`config.mk`:
```
export PLATFORM = ihp-sg13g2
export DESIGN_NAME = vga_color_ctrl
export DESIGN_NICKNAME = d
export VERILOG_FILES = /design/src/rtl/vga_color_ctrl.sv
export SDC_FILE = /design/constraint.sdc
export NUM_CORES = 1
export LEC_CHECK = 0
export BUFFER_PORTS_ARGS = -buffer_cell sg13g2_buf_4
export CAP_MARGIN = 20
export CORE_MARGIN = 17
export CORE_UTILIZATION = 40
export CTS_CLUSTER_SIZE = 6
export DETAILED_ROUTE_END_ITERATION = 10
export GPL_ROUTABILITY_DRIVEN = 0
export HOLD_SLACK_MARGIN = 0.05
export MAX_ROUTING_LAYER = Metal4
export PLACE_DENSITY = 0.56
export SETUP_SLACK_MARGIN = 0.4
export SKIP_CTS_REPAIR_TIMING = 1
export SYNTH_ARGS = -nofsm -noshare
export SYNTH_HDL_FRONTEND = slang
export SYNTH_SLANG_ARGS = --single-unit
```
`constraint.sdc`:
```
create_clock -name clk -period 1.5 [get_ports clk]
set_clock_uncertainty 0.05 [all_clocks]
set_input_delay 0.15 -clock clk [delete_from_list [all_inputs] [get_ports clk]]
set_output_delay 0.15 -clock clk [all_outputs]
set_load 0.03 [all_outputs]
```
`src/rtl/vga_color_ctrl.sv`:
```
// Switch synchroniser, per-bit debouncer and vsync-aligned colour commit.
// Optional VGA_BLINK_EN blanks rgb_sel on alternate BLINK_FRAMES-frame periods.
module vga_color_ctrl #(
    parameter int unsigned DB_CYCLES    = 1000000,
    parameter int unsigned CNT_W        = 20,
    parameter int unsigned BLINK_FRAMES = 30
) (
    input  logic       clk,
    input  logic       reset,
    input  logic [2:0] sw_raw,
    input  logic       vsync,
    output logic [2:0] rgb_sel,
    output logic [2:0] sw_stable,
    output logic       color_changed
);

    typedef enum logic {
        DB_IDLE,
        DB_COUNT
    } db_state_e;

    localparam logic [CNT_W-1:0] DB_LAST = CNT_W'(DB_CYCLES - 1);

    logic [2:0]       s1_q;
    logic [2:0]       s2_q;
    db_state_e        db_state_q [3];
    db_state_e        db_state_d [3];
    logic [CNT_W-1:0] cnt_q [3];
    logic [CNT_W-1:0] cnt_d [3];
    logic [2:0]       stable_q;
    logic [2:0]       stable_d;
    logic             vsync_q;
    logic             vs_rise;
    logic [2:0]       color_q;
    logic [2:0]       color_d;
    logic             changed_q;
    logic             changed_d;

    always_comb begin
        for (int i = 0; i < 3; i++) begin
            db_state_d[i] = db_state_q[i];
            cnt_d[i]      = cnt_q[i];
            stable_d[i]   = stable_q[i];
            unique case (db_state_q[i])
                DB_IDLE: begin
                    if (s2_q[i] != stable_q[i]) begin
                        db_state_d[i] = DB_COUNT;
                        cnt_d[i]      = CNT_W'(1);
                    end
                end
                DB_COUNT: begin
                    if (s2_q[i] == stable_q[i]) begin
                        db_state_d[i] = DB_IDLE;
                        cnt_d[i]      = '0;
                    end else if (cnt_q[i] == DB_LAST) begin
                        stable_d[i]   = s2_q[i];
                        db_state_d[i] = DB_IDLE;
                        cnt_d[i]      = '0;
                    end else begin
                        cnt_d[i] = cnt_q[i] + CNT_W'(1);
                    end
                end
            endcase
        end
    end

    assign vs_rise = vsync & ~vsync_q;

    // Commit from the registered stable value, so a same-edge acceptance waits a frame.
    always_comb begin
        color_d   = color_q;
        changed_d = 1'b0;
        if (vs_rise && (stable_q != color_q)) begin
            color_d   = stable_q;
            changed_d = 1'b1;
        end
    end

    always_ff @(posedge clk) begin
        if (reset) begin
            s1_q      <= '0;
            s2_q      <= '0;
            stable_q  <= '0;
            vsync_q   <= 1'b0;
            color_q   <= '0;
            changed_q <= 1'b0;
            for (int i = 0; i < 3; i++) begin
                db_state_q[i] <= DB_IDLE;
                cnt_q[i]      <= '0;
            end
        end else begin
            s1_q      <= sw_raw;
            s2_q      <= s1_q;
            stable_q  <= stable_d;
            vsync_q   <= vsync;
            color_q   <= color_d;
            changed_q <= changed_d;
            for (int i = 0; i < 3; i++) begin
                db_state_q[i] <= db_state_d[i];
                cnt_q[i]      <= cnt_d[i];
            end
        end
    end

    assign sw_stable     = stable_q;
    assign color_changed = changed_q;

`ifdef VGA_BLINK_EN
    localparam int unsigned FR_W =
        (BLINK_FRAMES > 1) ? $clog2(BLINK_FRAMES) : 1;
    localparam logic [FR_W-1:0] FR_LAST = FR_W'(BLINK_FRAMES - 1);

    logic [FR_W-1:0] frame_q;
    logic [FR_W-1:0] frame_d;
    logic            blink_q;
    logic            blink_d;

    always_comb begin
        frame_d = frame_q;
        blink_d = blink_q;
        if (vs_rise) begin
            if (frame_q == FR_LAST) begin
                frame_d = '0;
                blink_d = ~blink_q;
            end else begin
                frame_d = frame_q + FR_W'(1);
            end
        end
    end

    always_ff @(posedge clk) begin
        if (reset) begin
            frame_q <= '0;
            blink_q <= 1'b0;
        end else begin
            frame_q <= frame_d;
            blink_q <= blink_d;
        end
    end

    assign rgb_sel = blink_q ? 3'b000 : color_q;
`else
    assign rgb_sel = color_q;
`endif

endmodule

```
==> impl_metrics.csv, run 1 <==
group,metric,value,unit
run_status,status,"finished with violations",
run_status,violations,"max-fanout violations",
global_route,use_metal2,16.20,%
sta,tns,0,ns
global_route,antenna_found_initial,0,
clock_network,cts_buffer_depth,2,
yosys,ys_warn_count,3,
drt,drc,0,
drt,vias,4457,
global_route,grt_max_degree,17,
yosys,postSynthCellCount,568,
worst_setup_path,slowest_delay,0.22,ns
pwr,p_leak,629.9,nW
pwr,power.net_switching,824.7,uW
global_route,grtUsagemetal4,0,%
floorplanning,start_util,41.58,%
worst_setup_path,start_kind,"register",
worst_setup_path,cp_num_buf_inv,2,
clock_network,cts_made_buffers,17,
sta,worst_pin_slew,0.2216,ns
finish,drive_gt1_share,21.40,%
yosys,synth_top_cell_by_area,"dfrbpq_1",
pwr,switching_share,15.36,%
global_route,overflow,0,
job,max_cap_viol_count,0,
pwr,p_clk_share,44.4,%
sta,drv_fanout,1,
sta,clock.fmax,0.8009,GHz
finish,final_util,54.97,%
yosys,syn-cell-area,0.008402,mm2
yosys,synth_top_cells_by_area,"dfrbpq_1 (45%), o21ai_1 (5.3%), a21oi_1 (5.0%)",
sta,finalCriticalPeriod,1.249,ns
place,hpwl,10720,um
sta,rsz0062_at_grt,"true",
worst_setup_path,crit_chain,"buf_1 -> nand4_1 -> buf_2 -> nor3_2 -> and4_2 -> nand3_1 -> a22oi_1",
clock_network,clock-sinks,77,
yosys,synth_compound_area_share,13.23,%
drt,drtIter0Drc,231,
worst_setup_path,critPathArrivalTime,1.36,ns
yosys,synth_ff_type,"dfrbpq_1",
floorplanning,coreArea,0.02021,mm2
worst_setup_path,crit_family,"simple AND/OR/NAND/NOR gates",
drt,detail_route.wl_per_cell,20.26,um
sta,slew_violations,0,
yosys,yosysSeqAreaShare,44.90,%
worst_setup_path,worstPathMaxFanout,7,
clock_network,clkTransAtPathRegs,0.03,ns
clock_network,clockRootBuffer,"buf_8",
finish,fin_nets,767,
clock_network,cts_tree,"done",
yosys,synth_xor_area_share,1.382,%
sta,worst_slew_margin_rel,91.16,%
finish,mostFrequentLayoutCells,"buf_1 (97), tiehi (77), o21ai_1 (49), nand2_1 (45), nor2_1 (45)",
yosys,ys_ff_latch,77,
yosys,synth.avg_cell_area,14.79,um2
drt,avgViaCountPerCell,5.781,
sta,hold_viol_final,0,
pwr,irDropWorstVdd,7.187,mV
worst_setup_path,critPathKind,"register to register",
place,place_inst,656,
clock_network,htreeDepth,4,
finish,area_growth_syn_to_layout,32.20,%
yosys,synthSimpleGateAreaFrac,31.66,%
floorplanning,pin_count,13,
min_path,hold_path_class,"primary input to register",
finish,mostFrequentLayoutCell,"buf_1",
yosys,muxShareOfSynthArea,0.2160,%
worst_setup_path,required,1.61,ns
global_route,grt_usage,8.941,%
place,port_buffers,12,
sta,min_period_over_period,83.24,%
pwr,comb_power_share,2.9,%
yosys,synth_comb_area_leader,"simple AND/OR/NAND/NOR gates",
clock_network,clock_latency,0.30,ns
yosys,synth_top_area_share,44.90,%
sta,finalSetupViolations,0,
drt,drt-pass1-iter-count,4,
global_route,grt-busiest-layer,"Metal2",
floorplanning,nWellTaps,0,
drt,wl,15620,um
worst_setup_path,worstSetupEndpointType,"register",
worst_setup_path,cpMaxStageDelayCell,"and4_2",
global_route,grt_pass1_vias,4140,
finish,n_antenna_cell,0,
pwr,p_int,4.543,mW
finish,final_cells,771,
floorplanning,die_w,178.9,um
global_route,grt_pass1_wl,24280,um
floorplanning,die_h,178.9,um
floorplanning,die-area,0.03202,mm2
drt,postRouteAntennaNets,0,
global_route,grt_util_metal3,10.26,%
yosys,synth_cell_types,35,
pwr,powerDensity,483.3,mW/mm2
pwr,seqPwrFrac,52.8,%
floorplanning,core.rowCount,37,
## cell type report
cell class	instances	area (um2)
Timing Repair Buffer	151	1564
Sequential cell	77	3839
Fill cell	1145	9099
Tie cell	77	558.8
Clock buffer	26	814.7
Clock inverter	3	16.33
Multi-Input combinational cell	406	4144
Inverter	31	170.6
## cells in the mapped netlist, types with 5 or more instances
cell type / instances
buf_8: 5
nor2b_1: 14
nand3_1: 33
xor2_1: 6
a22oi_1: 18
nand2b_1: 13
nor3_1: 14
nor4_1: 15
nor2_1: 52
nand3b_1: 11
buf_1: 24
inv_1: 31
buf_2: 17
and4_1: 9
and3_1: 6
nand2_1: 48
a21oi_1: 46
o21ai_1: 49
dfrbpq_1: 77
nand4_1: 38
and2_1: 9
buf_4: 7
or3_1: 5
## layer usage
metal	routed length [um]	part of all wire, %
Metal2	8693	56
Metal3	6513	42
Metal4	411	2.6
Metal5	0	0
## power groups by stage
stage,sequential (mW),combinational [mW],clock (mW)
6_report,2.83,0.154,2.38
5_1_grt,2.83,0.174,2.51
4_1_cts,2.83,0.125,2.42
3_5_place_dp,2.85,0.125,0
3_3_place_gp,2.85,0.124,0
2_1_floorplan,2.84,0.110,0
## per-stage QoR
step | power [mW] | worst slack (ns) | hold WS (ns) | instance area [um2]
after global routing | 5.519 | 0.1753 | 0.1375 | 11110
after global placement | 2.976 | 0.1694 | 0.2001 | 9010
after detailed placement | 2.978 | 0.1387 | 0.2005 | 9010
final | 5.368 | 0.2514 | 0.1165 | 11110
after floorplan | 2.955 | 0.2247 | 0.1901 | 9136
after CTS | 5.370 | 0.1213 | -0.06147 | 9841
## sequential cells by signal (all words and copies together) (netlist names)
register	flops
cnt_q	60
color_changed	1
db_state_q	3
rgb_sel	3
s1_q	3
s2_q	3
sw_stable	3
vsync_q	1
## worst reg2reg max path, stage delays in order (launching register included)
cell and delay (ns):
dfrbpq_2 0.21, buf_1 0.08, nand4_1 0.14, buf_2 0.13
nor3_2 0.09, and4_2 0.22, nand3_1 0.09, a22oi_1 0.10
## path summary, 6_finish.rpt
kind	start	endpoint	slack, ns	cells after the start
min	reset	cnt_q[0][50]	0.12	4
min reg2reg	s1_q[2]	s2_q[2]	0.21	1
max reg2reg	cnt_q[0][40]	cnt_q[0][58]	0.25	7
max	cnt_q[0][40]	cnt_q[0][58]	0.25	7
## cells by family (layout without fill, tap and decap cells)
family | after synthesis | count (layout)
buffers and inverters | 84 | 211
flip-flops | 77 | 77
XOR/XNOR | 8 | 8
other | 1 | 77
AND/OR/NAND/NOR | 280 | 280
multiplexers | 1 | 1
AO/OA/AOI/OAI | 117 | 117
Power figures use the tool's default switching activity.
==> run 2, diff against run 1 <==
--- a/config.mk
+++ b/config.mk
@@ -5,6 +5,7 @@
 export SDC_FILE = /design/constraint.sdc
 export NUM_CORES = 1
 export LEC_CHECK = 0
+export ABC_AREA = 1
 export BUFFER_PORTS_ARGS = -buffer_cell sg13g2_buf_4
 export CAP_MARGIN = 20
 export CORE_MARGIN = 17
@@ -14,7 +15,7 @@
 export GPL_ROUTABILITY_DRIVEN = 0
 export HOLD_SLACK_MARGIN = 0.05
 export MAX_ROUTING_LAYER = Metal4
-export PLACE_DENSITY = 0.56
+export PLACE_DENSITY = 0.59
 export SETUP_SLACK_MARGIN = 0.4
 export SKIP_CTS_REPAIR_TIMING = 1
 export SYNTH_ARGS = -nofsm -noshare
==> constraint.sdc (replaced) <==
create_clock -name clk -period 1.08 [get_ports clk]
set_clock_uncertainty 0.05 [all_clocks]
set_input_delay 0.108 -clock clk [delete_from_list [all_inputs] [get_ports clk]]
set_output_delay 0.108 -clock clk [all_outputs]
set_load 0.03 [all_outputs]
==> impl_metrics.csv, run 2 <==
group,metric,value,unit
run_status,status,"finished with violations",
run_status,violations,"max-fanout violations, negative setup slack",
finish,drive_gt1_share,25.61,%
yosys,yosysMostFrequentCell,"nand2_1",
pwr,fin_total_pwr,6.193,mW
global_route,grt_pass1_wl,21520,um
min_path,min-delay-start,"reset",
yosys,yosysSeqAreaShare,51.31,%
finish,regMostFlops,"cnt_q",
yosys,ys_top_cells_by_count,"nand2_1 (89), inv_1 (80), dfrbpq_1 (77)",
clock_network,cts_tree,"done",
global_route,grt_usage,8.863,%
drt,vias,4033,
yosys,synth_top_cells_by_area,"dfrbpq_1 (51%), nand2_1 (8.8%), a21oi_1 (6.7%)",
floorplanning,die_w,169.6,um
yosys,ys_warn_count,3,
drt,wl_metal3,5383,um
floorplanning,nWellTaps,0,
worst_setup_path,worstPathMaxFanout,3,
sta,finalCriticalPeriod,1.676,ns
sta,timing.hold.ws,0.06039,ns
drt,wl,13810,um
job,max_cap_viol_count,0,
worst_setup_path,cp-startpoint,"cnt_q[0][22]",
finish,area_growth_syn_to_layout,48.27,%
worst_setup_path,required,1.24,ns
clock_network,cts_made_buffers,17,
yosys,synth_top_cell_by_area,"dfrbpq_1",
drt,metal4_length,115,um
place,place_inst,737,
sta,worst_pin_slew,0.2102,ns
drt,drtIter0Drc,185,
yosys,synth.avg_cell_area,14.59,um2
drt,detail_route.wl_per_cell,16.92,um
clock_network,clock_latency,0.34,ns
sta,hold_viol_final,0,
clock_network,clockRootBuffer,"buf_4",
clock_network,clock-sinks,77,
global_route,overflow,0,
pwr,irDropWorstVdd,8.458,mV
floorplanning,pin_count,13,
finish,largest_register_ffs,60,
worst_setup_path,critPathKind,"register to register",
clock_network,clkTransAtPathRegs,0.03,ns
finish,mostFrequentLayoutCells,"buf_1 (168), tiehi (77), nand2_1 (65), dfrbpq_1 (62), inv_1 (59)",
finish,n_antenna_cell,0,
sta,min_period_over_period,155.2,%
yosys,ys_ff_latch,77,
worst_setup_path,reg2reg_slack,-0.60,ns
floorplanning,coreArea,0.01784,mm2
floorplanning,die-area,0.02875,mm2
global_route,antenna_found_initial,0,
clock_network,htreeDepth,4,
sta,clock.fmax,0.5967,GHz
drt,drc,0,
drt,drt-pass1-iter-count,4,
yosys,synth_cell_types,26,
place,hpwl,9538,um
floorplanning,die_h,169.6,um
worst_setup_path,r2r-start,"cnt_q[0][22]",
yosys,synth_top_area_share,51.31,%
worst_setup_path,critPathArrivalTime,1.84,ns
yosys,postSynthCellCount,504,
global_route,grt_max_degree,17,
min_path,hold_path_class,"primary input to register",
drt,avgViaCountPerCell,4.942,
finish,nFillCells,930,
place,port_buffers,12,
worst_setup_path,worstSetupEndpointType,"register",
sta,drv_fanout,1,
yosys,syn-cell-area,0.007352,mm2
finish,final_cells,816,
floorplanning,core.rowCount,35,
finish,mostFrequentLayoutCell,"buf_1",
sta,finalSetupViolations,47,
finish,final_util,61.09,%
sta,slew_violations,0,
floorplanning,start_util,41.20,%
drt,drt-metal2-wl,8308,um
sta,setup_ws,-0.5958,ns
clock_network,cts_buffer_depth,2,
finish,fin_nets,812,
worst_setup_path,start_kind,"register",
pwr,powerDensity,568.1,mW/mm2
pwr,p_leak,502.2,nW
sta,worst_slew_margin_rel,91.62,%
drt,postRouteAntennaNets,0,
sta,rsz0062_at_grt,"true",
yosys,synth_ff_type,"dfrbpq_1",
global_route,grt_pass1_vias,3876,
-- run 2: layout make-up --
class / count / area, um2 / share of cell area [%]
inverters: 80 / 493.5 / 4.527
tie cells: 77 / 558.8 / 5.127
clock buffers: 26 / 457.2 / 4.194
multi-input cells: 328 / 3317 / 30.43
clock inverters: 3 / 16.33 / 0.1498
repair buffers: 225 / 2259 / 20.72
flip-flops and latches: 77 / 3799 / 34.85
-- run 2: critical path: stages (launching register included) --
cell	delay [ns]
dfrbpq_1	0.19
inv_2	0.04
nor3_2	0.11
nand4_1	0.18
nor3_2	0.11
nand3_1	0.14
nor3_2	0.10
nand3_1	0.09
buf_4	0.10
nor3_2	0.12
nand2_2	0.08
nand2_1	0.06
nand3_1	0.10
a21oi_1	0.08
-- run 2: logic make-up (layout without fill, tap and decap cells) --
family          after synthesis  in the layout  share of synthesized area, %
simple gates                231            231                         27.17
buf+inv                      98            334                         7.823
flops                        77             77                         51.31
other cells                   1             77                       0.09872
xor+xnor                      6              6                         1.185
compound gates               91             91                         12.41
-- run 2: power by group --
| part | internal [mW] | switching [mW] | total [mW] |
|---|---|---|---|
| combinational | 0.117 | 0.148 | 0.265 |
| clock | 1.22 | 0.799 | 2.02 |
| sequential | 3.90 | 0.0141 | 3.91 |
| total | 5.23 | 0.961 | 6.19 |
-- run 2: final timing paths --
check / endpoint / cells after the start
setup / recovery: cnt_q[0][39] / 13
hold reg to reg: s2_q[2] / 1
setup reg to reg: cnt_q[0][39] / 13
hold / removal: cnt_q[0][58] / 3
-- run 2: metrics by stage --
stage                     worst slack [ns]  setup TNS, ns  instance area [um2]
after floorplan                    -0.6069         -11.15                 8139
after global placement             -0.5353         -11.00                 9382
after detailed placement           -0.5572         -12.14                 9382
after CTS                          -0.5755         -12.88                 9856
after global routing               -0.7761         -20.64                10900
final                              -0.5958         -14.72                10900
-- run 2: routing by layer --
metal / global-route usage, % / vias to the layer above / share of wire [%]
Metal1: - / 2256 / -
Metal2: 16.61 / 1746 / 60
Metal3: 9.721 / 31 / 39
Metal4: 0 / 0 / 0.83
Metal5: - / - / 0
==> run 3, diff against run 2 <==
--- a/config.mk
+++ b/config.mk
@@ -16,6 +16,7 @@
 export HOLD_SLACK_MARGIN = 0.05
 export MAX_ROUTING_LAYER = Metal4
 export PLACE_DENSITY = 0.59
+export REMOVE_ABC_BUFFERS = 1
 export SETUP_SLACK_MARGIN = 0.4
 export SKIP_CTS_REPAIR_TIMING = 1
 export SYNTH_ARGS = -nofsm -noshare
==> impl_metrics.csv, run 3 (synthesized netlist as in run 2, its figures left out) <==
group,metric,value,unit
run_status,status,"finished with violations",
run_status,violations,"max-fanout violations, negative setup slack",
drt,vias,3913,
sta,min_period_over_period,153.5,%
worst_setup_path,required,1.25,ns
place,port_buffers,12,
finish,final_util,59.71,%
floorplanning,coreArea,0.01784,mm2
drt,drt-metal2-wl,7799,um
clock_network,cts_made_buffers,17,
floorplanning,nWellTaps,0,
finish,mostFrequentLayoutCell,"buf_1",
worst_setup_path,start_kind,"register",
clock_network,cts_tree,"done",
finish,fin_nets,803,
drt,wl_metal3,5366,um
sta,drv_fanout,1,
finish,mostFrequentLayoutCells,"buf_1 (158), tiehi (77), nand2_1 (74), dfrbpq_1 (62), inv_1 (60)",
worst_setup_path,critPathArrivalTime,1.82,ns
min_path,hold_path_class,"primary input to register",
clock_network,clkTransAtPathRegs,0.03,ns
floorplanning,pin_count,13,
drt,metal4_length,155,um
drt,drtIter0Drc,111,
global_route,grt_pass1_vias,3880,
finish,regMostFlops,"cnt_q",
global_route,grt_pass1_wl,21510,um
sta,finalCriticalPeriod,1.658,ns
pwr,irDropWorstVdd,10.13,mV
sta,rsz0062_at_grt,"true",
global_route,grt_max_degree,17,
floorplanning,die-area,0.02875,mm2
drt,drt-pass1-iter-count,4,
worst_setup_path,worstSetupEndpointType,"register",
finish,area_growth_syn_to_layout,44.92,%
finish,final_cells,798,
sta,worst_slew_margin_rel,91.50,%
clock_network,clock-sinks,77,
clock_network,cts_buffer_depth,2,
sta,finalSetupViolations,45,
sta,hold_viol_final,0,
worst_setup_path,critPathKind,"register to register",
floorplanning,die_w,169.6,um
floorplanning,die_h,169.6,um
drt,avgViaCountPerCell,4.904,
pwr,fin_total_pwr,6.052,mW
global_route,overflow,0,
job,max_cap_viol_count,0,
clock_network,clock_latency,0.34,ns
pwr,p_leak,506.7,nW
drt,wl,13320,um
place,place_inst,747,
worst_setup_path,worstPathMaxFanout,3,
drt,detail_route.wl_per_cell,16.69,um
pwr,powerDensity,568.1,mW/mm2
global_route,grt_usage,8.834,%
finish,n_antenna_cell,0,
global_route,antenna_found_initial,0,
floorplanning,start_util,41.20,%
place,pre_cts_slack,-0.5876,ns
finish,drive_gt1_share,23.31,%
clock_network,htreeDepth,4,
finish,largest_register_ffs,60,
drt,drc,0,
sta,tns,-13.27,ns
sta,slew_violations,0,
sta,setup_ws,-0.5778,ns
drt,postRouteAntennaNets,0,
place,hpwl,9739,um
sta,worst_pin_slew,0.2132,ns
clock_network,clockRootBuffer,"buf_4",
sta,clock.fmax,0.6032,GHz
floorplanning,core.rowCount,35,
==> run 3: power breakdown <==
part / switching [mW] / internal, mW
Sequential: 0.0139 / 3.90
Combinational: 0.143 / 0.112
Clock: 0.762 / 1.12
==> run 3: final cells by class <==
class	instances	area, um2
fill	974	7190
sequential	77	3799
multi-input combinational	328	3266
timing repair buffer	216	2145
tie	77	558.8
inverter	80	477.2
clock buffer	17	391.9
clock inverter	3	16.33
==> run 3: through the flow <==
stage | cell area [um2] | hold slack, ns
final | 10650 | 0.05520
after global routing | 10650 | 0.05958
after CTS | 9658 | -0.1411
after detailed placement | 9250 | 0.2005
after global placement | 9250 | 0.2007
after floorplan | 7764 | 0.1107
==> run 3: final timing paths <==
| kind | slack [ns] | endpoint | cells past startpoint | start |
|---|---|---|---|---|
| setup / recovery | -0.58 | cnt_q[0][38] | 12 | cnt_q[0][20] |
| hold / removal | 0.06 | s1_q[0] | 3 | reset |
| setup reg to reg | -0.58 | cnt_q[0][38] | 12 | cnt_q[0][20] |
| hold reg to reg | 0.21 | s2_q[1] | 1 | s1_q[1] |
==> run 3: critical path, stage by stage (launching register included) <==
cell	delay [ns]
dfrbpq_2	0.19
nand2_2	0.06
nor3_2	0.09
nand4_1	0.16
nor3_2	0.11
nand3_1	0.13
nor3_2	0.12
nand3_1	0.17
nor3_2	0.16
nand2_2	0.09
buf_1	0.09
nand3_1	0.05
a21oi_1	0.06
==> run 3: metal layers <==
layer	vias up	share of wire [%]	track usage, %
Metal2	1636	59	16.18
Metal1	2235	-	-
Metal4	0	1.2	0
Metal3	42	40	9.977
Metal5	-	0	-
